$ cat src/rtl/inst_fetch_stage.sv
// inst_fetch_stage
//
// Instruction-fetch stage of a five-stage MIPS pipeline. Owns the fetch PC,
// drives the word index of a combinational instruction ROM and registers
// {pc, instruction} into the IF/ID pipeline register.
//
// Behaviour summary:
//   - Branch/jump redirects have one architectural delay slot. The instruction
//     in IF when ID resolves a taken branch is always delivered.
//   - A branch resolved while ID stalls is parked in pending_* until the first
//     accepting edge.
//   - An exception flush from WB overrides everything except reset. It drops
//     the IF/ID entry and discards any parked redirect.
//
// Ports:
//   clk          in   1   clock, rising edge
//   reset        in   1   synchronous active-high reset
//   rom_addr     out  5   ROM word index, always pc[6:2]
//   rom_inst     in   32  ROM data for rom_addr, same cycle
//   id_allow_in  in   1   ID accepts a new IF/ID entry this cycle
//   jbr_taken    in   1   branch/jump in ID resolved taken
//   jbr_target   in   32  redirect target for jbr_taken
//   exc_flush    in   1   exception/eret flush from WB
//   exc_target   in   32  redirect target for exc_flush
//   if_pc        out  32  current fetch PC
//   if_id_valid  out  1   IF/ID entry valid
//   if_id_pc     out  32  PC of the IF/ID instruction
//   if_id_inst   out  32  instruction held in IF/ID
//   fetch_cnt    out  32  instructions delivered to IF/ID (wraps)

module inst_fetch_stage #(
   parameter logic [31:0] RESET_PC = 32'h0000_0000
) (
   input  logic        clk,
   input  logic        reset,
   output logic [4:0]  rom_addr,
   input  logic [31:0] rom_inst,
   input  logic        id_allow_in,
   input  logic        jbr_taken,
   input  logic [31:0] jbr_target,
   input  logic        exc_flush,
   input  logic [31:0] exc_target,
   output logic [31:0] if_pc,
   output logic        if_id_valid,
   output logic [31:0] if_id_pc,
   output logic [31:0] if_id_inst,
   output logic [31:0] fetch_cnt
);

   // Word alignment mask applied to every loaded target.
   localparam logic [31:0] AlignMask = 32'hFFFF_FFFC;

   logic [31:0] pc_q, pc_d;
   logic        if_id_valid_q, if_id_valid_d;
   logic [31:0] if_id_pc_q, if_id_pc_d;
   logic [31:0] if_id_inst_q, if_id_inst_d;
   logic        pend_valid_q, pend_valid_d;
   logic [31:0] pend_target_q, pend_target_d;
   logic [31:0] fetch_cnt_q, fetch_cnt_d;

   logic [31:0] jbr_target_aligned;
   logic [31:0] exc_target_aligned;
   logic [31:0] pc_seq;

   assign jbr_target_aligned = jbr_target & AlignMask;
   assign exc_target_aligned = exc_target & AlignMask;
   assign pc_seq             = pc_q + 32'd4;

   // Next-state logic: flush > stall > advance. Reset is applied in the
   // register process so it wins over all of these.
   always_comb begin
      pc_d          = pc_q;
      if_id_valid_d = if_id_valid_q;
      if_id_pc_d    = if_id_pc_q;
      if_id_inst_d  = if_id_inst_q;
      pend_valid_d  = pend_valid_q;
      pend_target_d = pend_target_q;
      fetch_cnt_d   = fetch_cnt_q;

      if (exc_flush) begin
         // IF/ID pc/inst are left as-is; only the valid bit is dropped.
         pc_d          = exc_target_aligned;
         if_id_valid_d = 1'b0;
         pend_valid_d  = 1'b0;
      end else if (!id_allow_in) begin
         // Park a redirect resolved during the stall; a later one replaces it.
         if (jbr_taken) begin
            pend_valid_d  = 1'b1;
            pend_target_d = jbr_target_aligned;
         end
      end else begin
         // The current fetch is accepted, including any delay slot.
         if_id_valid_d = 1'b1;
         if_id_pc_d    = pc_q;
         if_id_inst_d  = rom_inst;
         fetch_cnt_d   = fetch_cnt_q + 32'd1;
         pend_valid_d  = 1'b0;
         if (jbr_taken) begin
            pc_d = jbr_target_aligned;
         end else if (pend_valid_q) begin
            pc_d = pend_target_q;
         end else begin
            pc_d = pc_seq;
         end
      end
   end

   always_ff @(posedge clk) begin
      if (reset) begin
         pc_q          <= RESET_PC & AlignMask;
         if_id_valid_q <= 1'b0;
         if_id_pc_q    <= 32'h0;
         if_id_inst_q  <= 32'h0;
         pend_valid_q  <= 1'b0;
         pend_target_q <= 32'h0;
         fetch_cnt_q   <= 32'h0;
      end else begin
         pc_q          <= pc_d;
         if_id_valid_q <= if_id_valid_d;
         if_id_pc_q    <= if_id_pc_d;
         if_id_inst_q  <= if_id_inst_d;
         pend_valid_q  <= pend_valid_d;
         pend_target_q <= pend_target_d;
         fetch_cnt_q   <= fetch_cnt_d;
      end
   end

   // The 5-bit index wraps beyond the 32-word ROM window by construction.
   assign rom_addr    = pc_q[6:2];
   assign if_pc       = pc_q;
   assign if_id_valid = if_id_valid_q;
   assign if_id_pc    = if_id_pc_q;
   assign if_id_inst  = if_id_inst_q;
   assign fetch_cnt   = fetch_cnt_q;

endmodule

$ cat config.mk
export PLATFORM = asap7
export DESIGN_NAME = inst_fetch_stage
export DESIGN_NICKNAME = d
export VERILOG_FILES = /design/src/rtl/inst_fetch_stage.sv
export SDC_FILE = /design/constraint.sdc
export NUM_CORES = 1
export LEC_CHECK = 0
export BUFFER_PORTS_ARGS = -buffer_cell BUFx4_ASAP7_75t_R
export CAP_MARGIN = 20
export CORE_UTILIZATION = 59
export CORNER = TC
export DETAILED_ROUTE_END_ITERATION = 10
export PLACE_DENSITY = 0.95
export SETUP_SLACK_MARGIN = 5.0
export SLEW_MARGIN = 20
export SYNTH_ARGS = -nofsm -noshare
export SYNTH_HDL_FRONTEND = slang
export SYNTH_SLANG_ARGS = --single-unit
$ cat constraint.sdc
# times in ps, capacitances in fF
create_clock -name clk -period 780 [get_ports clk]
set_clock_uncertainty 20 [all_clocks]
set_input_delay 39 -clock clk [delete_from_list [all_inputs] [get_ports clk]]
set_output_delay 39 -clock clk [all_outputs]
set_load 1 [all_outputs]
==> impl_metrics.tcl, run 1 <==
set metrics [dict create \
    synthArstFlopShare_pct 0 \
    hold_violations 0 \
    io_pins 235 \
    clock_sinks 160 \
    whs_endpoint "if_id_inst[24]" \
    critPathRequiredTime_ps 831 \
    avgSynthCellArea_um2 0.124 \
    cp_top_family "simple AND/OR/NAND/NOR gates" \
    setup_violations 0 \
    h-tree-depth 4 \
    placed_cells 1234 \
    yosysUniqueCellTypes 35 \
    start_kind "register" \
    critPathKind "register to register" \
    cts.path.max_buffers 2 \
    cts_tree "built" \
    yosys-top-cells-area "DFFHQNx1, OA211x2, OR3x1" \
    overflow 0 \
    start_util_pct 60.3 \
    max_freq_mhz 2460 \
    crit_arrival_ps 456 \
    whs_path_depth 4 \
    syn2layout_area_growth_pct 32.0 \
    grt_pass1_wl_mm 4.97 \
    via_count 10900 \
    numCtsBuffers 17 \
    finalNetCount 1396 \
    routed_wl_mm 3.25 \
    cts.reportedPaths.clkPinSlew_ps 18 \
    clock_tree.root_cell "BUFx4" \
    crit_chain "NOR2x1, AOI22x1, AND2x2, AO221x1, AOI21x1, BUFx2" \
    grt_use_total_pct 14.4 \
    grt_pass1_vias 9773 \
    fin_util_pct 79.6 \
    maxCapViolCount 0 \
    grt_max_degree 85 \
    total_power_w 0.000631 \
    ys_seq_area_share_pct 38.6 \
    ff2ff_setup_slack_ps 374 \
    first_pass_iters 4 \
    vias_per_cell 7.71 \
    netlist.area_leader.share_pct 38.6 \
    reg2regPathDepth 6 \
    core_um2 200 \
    ys.flop_type "DFFHQNx1" \
    hpwl_mm 2.06 \
    crit_path_end_kind "register" \
    die-width_um 16.3 \
    syn_area_um2 121 \
    wire_per_inst_um 2.30 \
    ys_top_cells_by_count "INVx1, DFFHQNx1, OR3x1, OA211x2, BUFx2" \
    slowest_delay_ps 121 \
    r2r_start "pend_valid_q" \
    synth_top_cell_by_area "DFFHQNx1" \
    layout-drive-gt1-share_pct 47.4 \
    slowest_stage "NOR2x1" \
    slew_viol_final 0 \
    irDropWorstVdd_v 0.00179 \
    die_area_um2 266 \
    ant_nets 0 \
    die_y_um 16.3 \
    cts_resized 0 \
    finalCritPeriodShare_pct 52.0 \
    synth-seq-cells 160 \
    relSlewSlack_pct 34.4 \
    final_cell_count_no_fill 1412 \
    path_max_fanout 25 \
    finalWeightedCongestion 0.593 \
    hold_start "rom_inst[24]" \
    worst_r2r_endpoint "if_pc[21]" \
    netlist_instances 977 \
    placed_area_um2 141 \
    fin_crit_ps 406 \
    hp-class "input port to register" \
    clkLatencyLatePin_ps 86 \
    diodes 0 \
    powerDensity_nw_per_um2 3960 \
    yosysWarningCount 1 \
    io_buffers 230 \
    leakage_nw 151 \
    route.detailed.drc 0 \
    fill_cells 747 \
    grt_setup_unrepaired "false" \
    outcome "finished, final reports clean" \
    rows 52 \
    syn_nets 1078 \
    worst_pin_slew_ps 210 \
    yosysMostFrequentCell "INVx1" \
    fin_area_um2 159 \
    worst-path-buf-inv 1 \
    drt_iter0_drc 366 \
    tns_ps 0 \
]
repair_timing:
item	4_1_cts	5_1_grt
hold buffers	142	2
setup buffers	0	0
endpoints found under the setup margin	0	0
hold endpoints to repair	98	2
worst register-to-register path, stage by stage, from the launching register on:
cell	delay [ps]
DFFHQNx1	103
NOR2x1	123
AOI22x1	48
AND2x2	33
AO221x1	33
AOI21x1	12
BUFx2	20
metal layers:
| metal | vias to the layer above | track usage, % | routed length (um) |
|---|---|---|---|
| M2 | 5642 | 32.2 | 1040 |
| M6 | 0 | 0 | 6 |
| M7 | - | 0 | 0 |
| M5 | 4 | 4.49 | 152 |
| M1 | 4019 | - | - |
| M3 | 1036 | 29.3 | 1590 |
| M4 | 185 | 4.30 | 464 |
cell type report:
cell class                      instances  area [um2]  share of cell area [%]
Timing Repair Buffer                  380        34.9                    21.9
Inverter                              173        7.61                    4.77
Multi-Input combinational cell        563        60.4                    37.9
Tap cell                              104        3.03                    1.90
Sequential cell                       160        46.7                    29.3
Clock buffer                           24        5.32                    3.34
Clock inverter                          8        1.49                   0.933
kinds of logic after synthesis:
| kind of cell | Yosys count | synth area share [%] |
|---|---|---|
| buf+inv | 254 | 11.4 |
| flops | 160 | 38.6 |
| compound gates | 251 | 25.1 |
| simple gates | 296 | 22.8 |
| xor+xnor | 16 | 2.17 |
how the worst max path moves through the flow:
| stage | from | endpoint | slack [ps] | cells after the start |
|---|---|---|---|---|
| finish | pend_valid_q | if_pc[21] | 374 | 6 |
| global route | pend_valid_q | if_pc[21] | 366 | 6 |
| CTS | exc_flush | if_pc[25] | 377 | 8 |
| detailed placement | exc_flush | if_pc[25] | 325 | 6 |
| global placement | exc_flush | if_pc[25] | 324 | 6 |
| floorplan | if_pc[3] | if_pc[25] | 465 | 5 |
where the power goes:
part	internal, W	total [W]	switching (W)
Combinational	0.0000640	0.000110	0.0000463
Clock	0.000150	0.000254	0.000104
Sequential	0.000258	0.000267	0.00000933
stage by stage:
step / setup slack (ps) / hold slack (ps)
after floorplan: 465 / 26.0
after global placement: 324 / 34.3
after detailed placement: 325 / 34.9
after global routing: 366 / 0.0952
final: 374 / 4.40
after CTS: 377 / 0.444
placed cells by master (no fill, tap or decap), types with 3 or more instances in the layout:
cell          count
AND2x2           23
NOR3x1            7
BUFx24            3
AOI22x1           7
BUFx10           18
AND5x1            3
BUFx2           144
INVx1           171
XNOR2x1           4
AOI221x1          3
AO21x1           22
AO22x1            7
OR2x2            11
AO221x1          16
OR5x1             8
BUFx4           231
NOR2x1           16
BUFx3             4
OR3x1           117
AND3x1           26
AOI21x1           6
OR4x1            31
AO32x1            4
OA21x2           34
NAND2x1          46
AOI211x1          4
AO222x2           3
OA211x2         114
CKINVDCx5p33      3
AND4x1            5
INVx6             3
DFFHQNx1        160
OAI21x1          25
XNOR2x2          12
AO31x2            4
state kept, by name, summed over array words and instances, names as in the netlist:
signal         count
if_pc             32
if_id_valid        1
pend_valid_q       1
if_id_inst        32
if_id_pc          32
fetch_cnt         32
pend_target_q     30
Note: power is estimated with default switching activity, not from simulation.
==> run 2: changes to the inputs <==
Settings changed: CORE_UTILIZATION 59 to 49, PLACE_DENSITY 0.95 to 0.9.
Clock period 780 ps to 365 ps, I/O delays scaled along.
==> impl_metrics.tcl, run 2 (synthesis gave the netlist of run 1 again) <==
set metrics [dict create \
    grt_pass1_vias 10700 \
    ant_nets 0 \
    wl_m4_um 440 \
    wire_per_inst_um 2.29 \
    diodes 0 \
    start_kind "register" \
    die_area_um2 313 \
    m3_length_mm 1.80 \
    wl_m2_mm 1.19 \
    critPathKind "register to register" \
    cts_resized 0 \
    rows 57 \
    grt_max_degree 80 \
    hold_start "jbr_target[13]" \
    slew_viol_final 0 \
    start_util_pct 50.1 \
    vias_per_cell 7.50 \
    core_um2 241 \
    syn2layout_area_growth_pct 41.4 \
    crit_path_end_kind "register" \
    multi_input_area_um2 60.4 \
    die-width_um 17.7 \
    route.detailed.drc 0 \
    numCtsBuffers 17 \
    layout-drive-gt1-share_pct 52.8 \
    r2r_start "if_pc[5]" \
    cts.reportedPaths.clkPinSlew_ps 18 \
    crit_arrival_ps 401 \
    final_cell_mix "BUFx2, BUFx4, INVx1, DFFHQNx1, OR3x1" \
    relSlewSlack_pct 49.8 \
    fill_cells 976 \
    placed_cells 1271 \
    ff2ff_setup_slack_ps 15 \
    layout_commonest_cell "BUFx2" \
    grt_pass1_wl_mm 5.48 \
    io_buffers 230 \
    fin_crit_ps 350 \
    finalCritPeriodShare_pct 96.0 \
    path_max_fanout 14 \
    grt_setup_unrepaired "false" \
    overflow 0 \
    final_cell_count_no_fill 1573 \
    via_count 11800 \
    first_pass_iters 4 \
    fin_util_pct 70.8 \
    hold_violations 0 \
    finalNetCount 1547 \
    drt_iter0_drc 285 \
    irDropWorstVdd_v 0.00419 \
    routed_wl_mm 3.61 \
    h-tree-depth 4 \
    hp-class "input port to register" \
    outcome "finished, final reports clean" \
    dr.max_layer_used "M6" \
    powerDensity_nw_per_um2 7940 \
    critPathRequiredTime_ps 416 \
    cts_tree "built" \
    finalWeightedCongestion 0.584 \
    setup_violations 0 \
    leakage_nw 165 \
    seqCellArea_um2 46.7 \
    critPathLaunch "if_pc[5]" \
    clock_sinks 160 \
    total_power_w 0.00136 \
    io_pins 235 \
    grt_use_total_pct 13.2 \
    max_freq_mhz 2850 \
    clock_tree.root_cell "BUFx4" \
    die_y_um 17.7 \
    worst_pin_slew_ps 161 \
    clkLatencyLatePin_ps 86 \
    pre_cts_ws_ps 29.6 \
    setup_ws_ps 14.7 \
    tns_ps 0 \
    maxCapViolCount 0 \
    cts.path.max_buffers 2 \
    hpwl_mm 2.23 \
]
==> run 2: worst max-delay path, cell delays in order, from the launching register on <==
cell      delay, ps
DFFHQNx1         66
OR5x1            68
OR3x2            45
BUFx3            33
OR3x1            34
AO221x1          31
AOI21x1          12
BUFx2            23
==> run 2: through the flow <==
| stage | hold slack [ps] | cell area (um2) |
|---|---|---|
| 6_report | 1.06 | 171 |
| 4_1_cts | 0.0389 | 170 |
| 3_5_place_dp | 32.2 | 145 |
| 5_1_grt | -1.92 | 171 |
| 3_3_place_gp | 31.4 | 145 |
| 2_1_floorplan | 5.22 | 121 |
==> run 2: layout make-up <==
class / instances / share of cell area [%]
clock inverter: 8 / 0.922
tap: 114 / 1.95
timing repair buffer: 531 / 27.1
multi-input combinational: 563 / 35.4
clock buffer: 24 / 2.88
inverter: 173 / 4.46
sequential: 160 / 27.3
==> run 2: worst paths after layout <==
check / end / cells after the start
worst max-delay path: if_pc[26] / 7
worst min-delay path: if_pc[13] / 6
worst max register to register: if_pc[26] / 7
worst min register to register: if_pc[0] / 1
==> run 2: per-layer routing <==
layer,vias to the layer above,GRT usage [%]
M7,-,0
M6,0,0
M5,2,4.30
M4,207,3.10
M3,1099,27.5
M2,6164,29.5
M1,4322,-
==> run 2: power breakdown <==
part           total, W  switching, W  leakage, nW  internal, W
combinational  0.000269      0.000112          121     0.000157
clock          0.000519      0.000226         8.53     0.000293
sequential     0.000567     0.0000174         35.8     0.000550
==> run 2: repair_timing <==
item | 4_1_cts | 5_1_grt
setup buffers | 0 | 0
hold buffers | 259 | 11
hold endpoints to repair | 101 | 11
==> run 3: changes to the inputs <==
Settings changed: CELL_PAD_IN_SITES_DETAIL_PLACEMENT set to 1, CELL_PAD_IN_SITES_GLOBAL_PLACEMENT set to 2, CORE_UTILIZATION 49 to 31, PLACE_DENSITY 0.9 to 0.91.
==> impl_metrics.tcl, run 3 (synthesis gave the netlist of run 1 again) <==
set metrics [dict create \
    cts_tree "built" \
    first_pass_iters 4 \
    placed_area_um2 146 \
    hold_violations 0 \
    diodes 0 \
    worst-path-buf-inv 2 \
    grt_use_total_pct 9.60 \
    outcome "finished, final reports clean" \
    irDropWorstVdd_v 0.00281 \
    leakage_nw 169 \
    worst_pin_slew_ps 134 \
    critPathRequiredTime_ps 417 \
    wire_per_inst_um 2.40 \
    critPathKind "register to register" \
    slowest_stage "DFFHQNx1" \
    finalWeightedCongestion 0.560 \
    fin_area_um2 174 \
    cp.depth 7 \
    critPathLaunch "if_pc[5]" \
    slowest_delay_ps 67 \
    cp_top_family "simple AND/OR/NAND/NOR gates" \
    routed_wl_mm 3.94 \
    finalNetCount 1585 \
    clock_tree.root_cell "BUFx4" \
    overflow 0 \
    via_count 11600 \
    powerDensity_nw_per_um2 7790 \
    h-tree-depth 4 \
    fin_crit_ps 343 \
    ant_nets 0 \
    numCtsBuffers 17 \
    start_util_pct 31.5 \
    crit_end "if_pc[26]" \
    reg2regPathDepth 7 \
    crit_chain "OR5x1, OR3x2, BUFx3, OR3x1, AO221x1, AOI21x1, BUFx2" \
    cts_resized 0 \
    grt_pass1_vias 10600 \
    rows 72 \
    die_area_um2 472 \
    final_cell_mix "BUFx2, BUFx4, INVx1, DFFHQNx1, OR3x1" \
    crit_arrival_ps 394 \
    grt_max_degree 73 \
    start_kind "register" \
    crit_path_end_kind "register" \
    syn2layout_area_growth_pct 44.0 \
    path_max_fanout 6 \
    r2r_start "if_pc[5]" \
    slew_viol_final 0 \
    placed_cells 1303 \
    core_um2 383 \
    whs_path_depth 5 \
    cts_setup_buffers 0 \
    max_freq_mhz 2920 \
    die-width_um 21.7 \
    ff2ff_setup_slack_ps 22 \
    maxCapViolCount 0 \
    io_buffers 230 \
    layout-drive-gt1-share_pct 54.0 \
    finalCritPeriodShare_pct 93.8 \
    tns_ps 0 \
    cts.path.max_buffers 2 \
    relSlewSlack_pct 58.3 \
    clock_sinks 160 \
    clkLatencyLatePin_ps 87 \
    io_pins 235 \
    drt_iter0_drc 260 \
    hpwl_mm 2.52 \
    cts.reportedPaths.clkPinSlew_ps 20 \
    cts_hold_buf 268 \
    route.detailed.drc 0 \
    worst_r2r_endpoint "if_pc[26]" \
    layout_commonest_cell "BUFx2" \
    grt_pass1_wl_mm 5.84 \
    hp-class "input port to register" \
    final_cell_count_no_fill 1641 \
    vias_per_cell 7.09 \
    grt_setup_unrepaired "false" \
    setup_violations 0 \
    die_y_um 21.7 \
]
-- run 3: cell count changes in the layout (fill, tap and decap cells not counted) --
cell / before / now
INVx3: 1 / 3
CKINVDCx6p67: 2 / 1
BUFx10: 17 / 18
BUFx3: 24 / 25
BUFx4f: 4 / 1
CKINVDCx5p33: 1 / 0
INVx6: 3 / 5
BUFx2: 270 / 307
-- run 3: area by class of cell --
class | count | area (um2)
multi-input cells | 563 | 60.4
clock buffers | 22 | 4.64
inverters | 173 | 7.61
fillers | 2572 | 209
clock inverters | 10 | 1.28
well taps | 144 | 4.20
flip-flops and latches | 160 | 46.7
repair buffers | 569 | 49.2
-- run 3: worst min-delay path: stages --
cell and delay [ps]:
BUFx2 15, BUFx4 25, BUFx2 18, OA211x2 29
BUFx2 18
-- run 3: worst min path at each step --
stage,start,end
finish,jbr_target[21],pend_target_q[21]
global route,jbr_target[21],pend_target_q[21]
CTS,exc_target[22],if_pc[22]
detailed placement,exc_target[21],if_pc[21]
global placement,exc_target[21],if_pc[21]
floorplan,exc_target[21],if_pc[21]
-- run 3: power breakdown --
| part | switching [W] | internal [W] |
|---|---|---|
| logic | 0.000114 | 0.000161 |
| registers | 0.0000170 | 0.000550 |
| clock network | 0.000229 | 0.000283 |
-- run 3: through the flow --
stage / utilization, % / worst slack, ps / hold slack [ps] / power, W
2_1_floorplan: - / 50.2 / 5.22 / 0.000714
3_3_place_gp: 38.0 / 35.3 / 32.3 / 0.000798
3_5_place_dp: 38.0 / 32.8 / 32.7 / 0.000800
4_1_cts: 44.7 / 25.0 / -30.2 / 0.00135
5_1_grt: 45.4 / 15.1 / 0.214 / 0.00139
6_report: 45.4 / 22.5 / 4.40 / 0.00135
-- run 3: metal layers --
metal	part of all wire, %	up-vias	wire, um	global-route usage [%]
M7	0	-	0	0
M6	0	0	0	0
M5	3.7	2	144	2.62
M4	8.2	164	325	2.52
M3	48	697	1890	18.9
M2	40	6369	1590	22.7
M1	-	4398	-	-
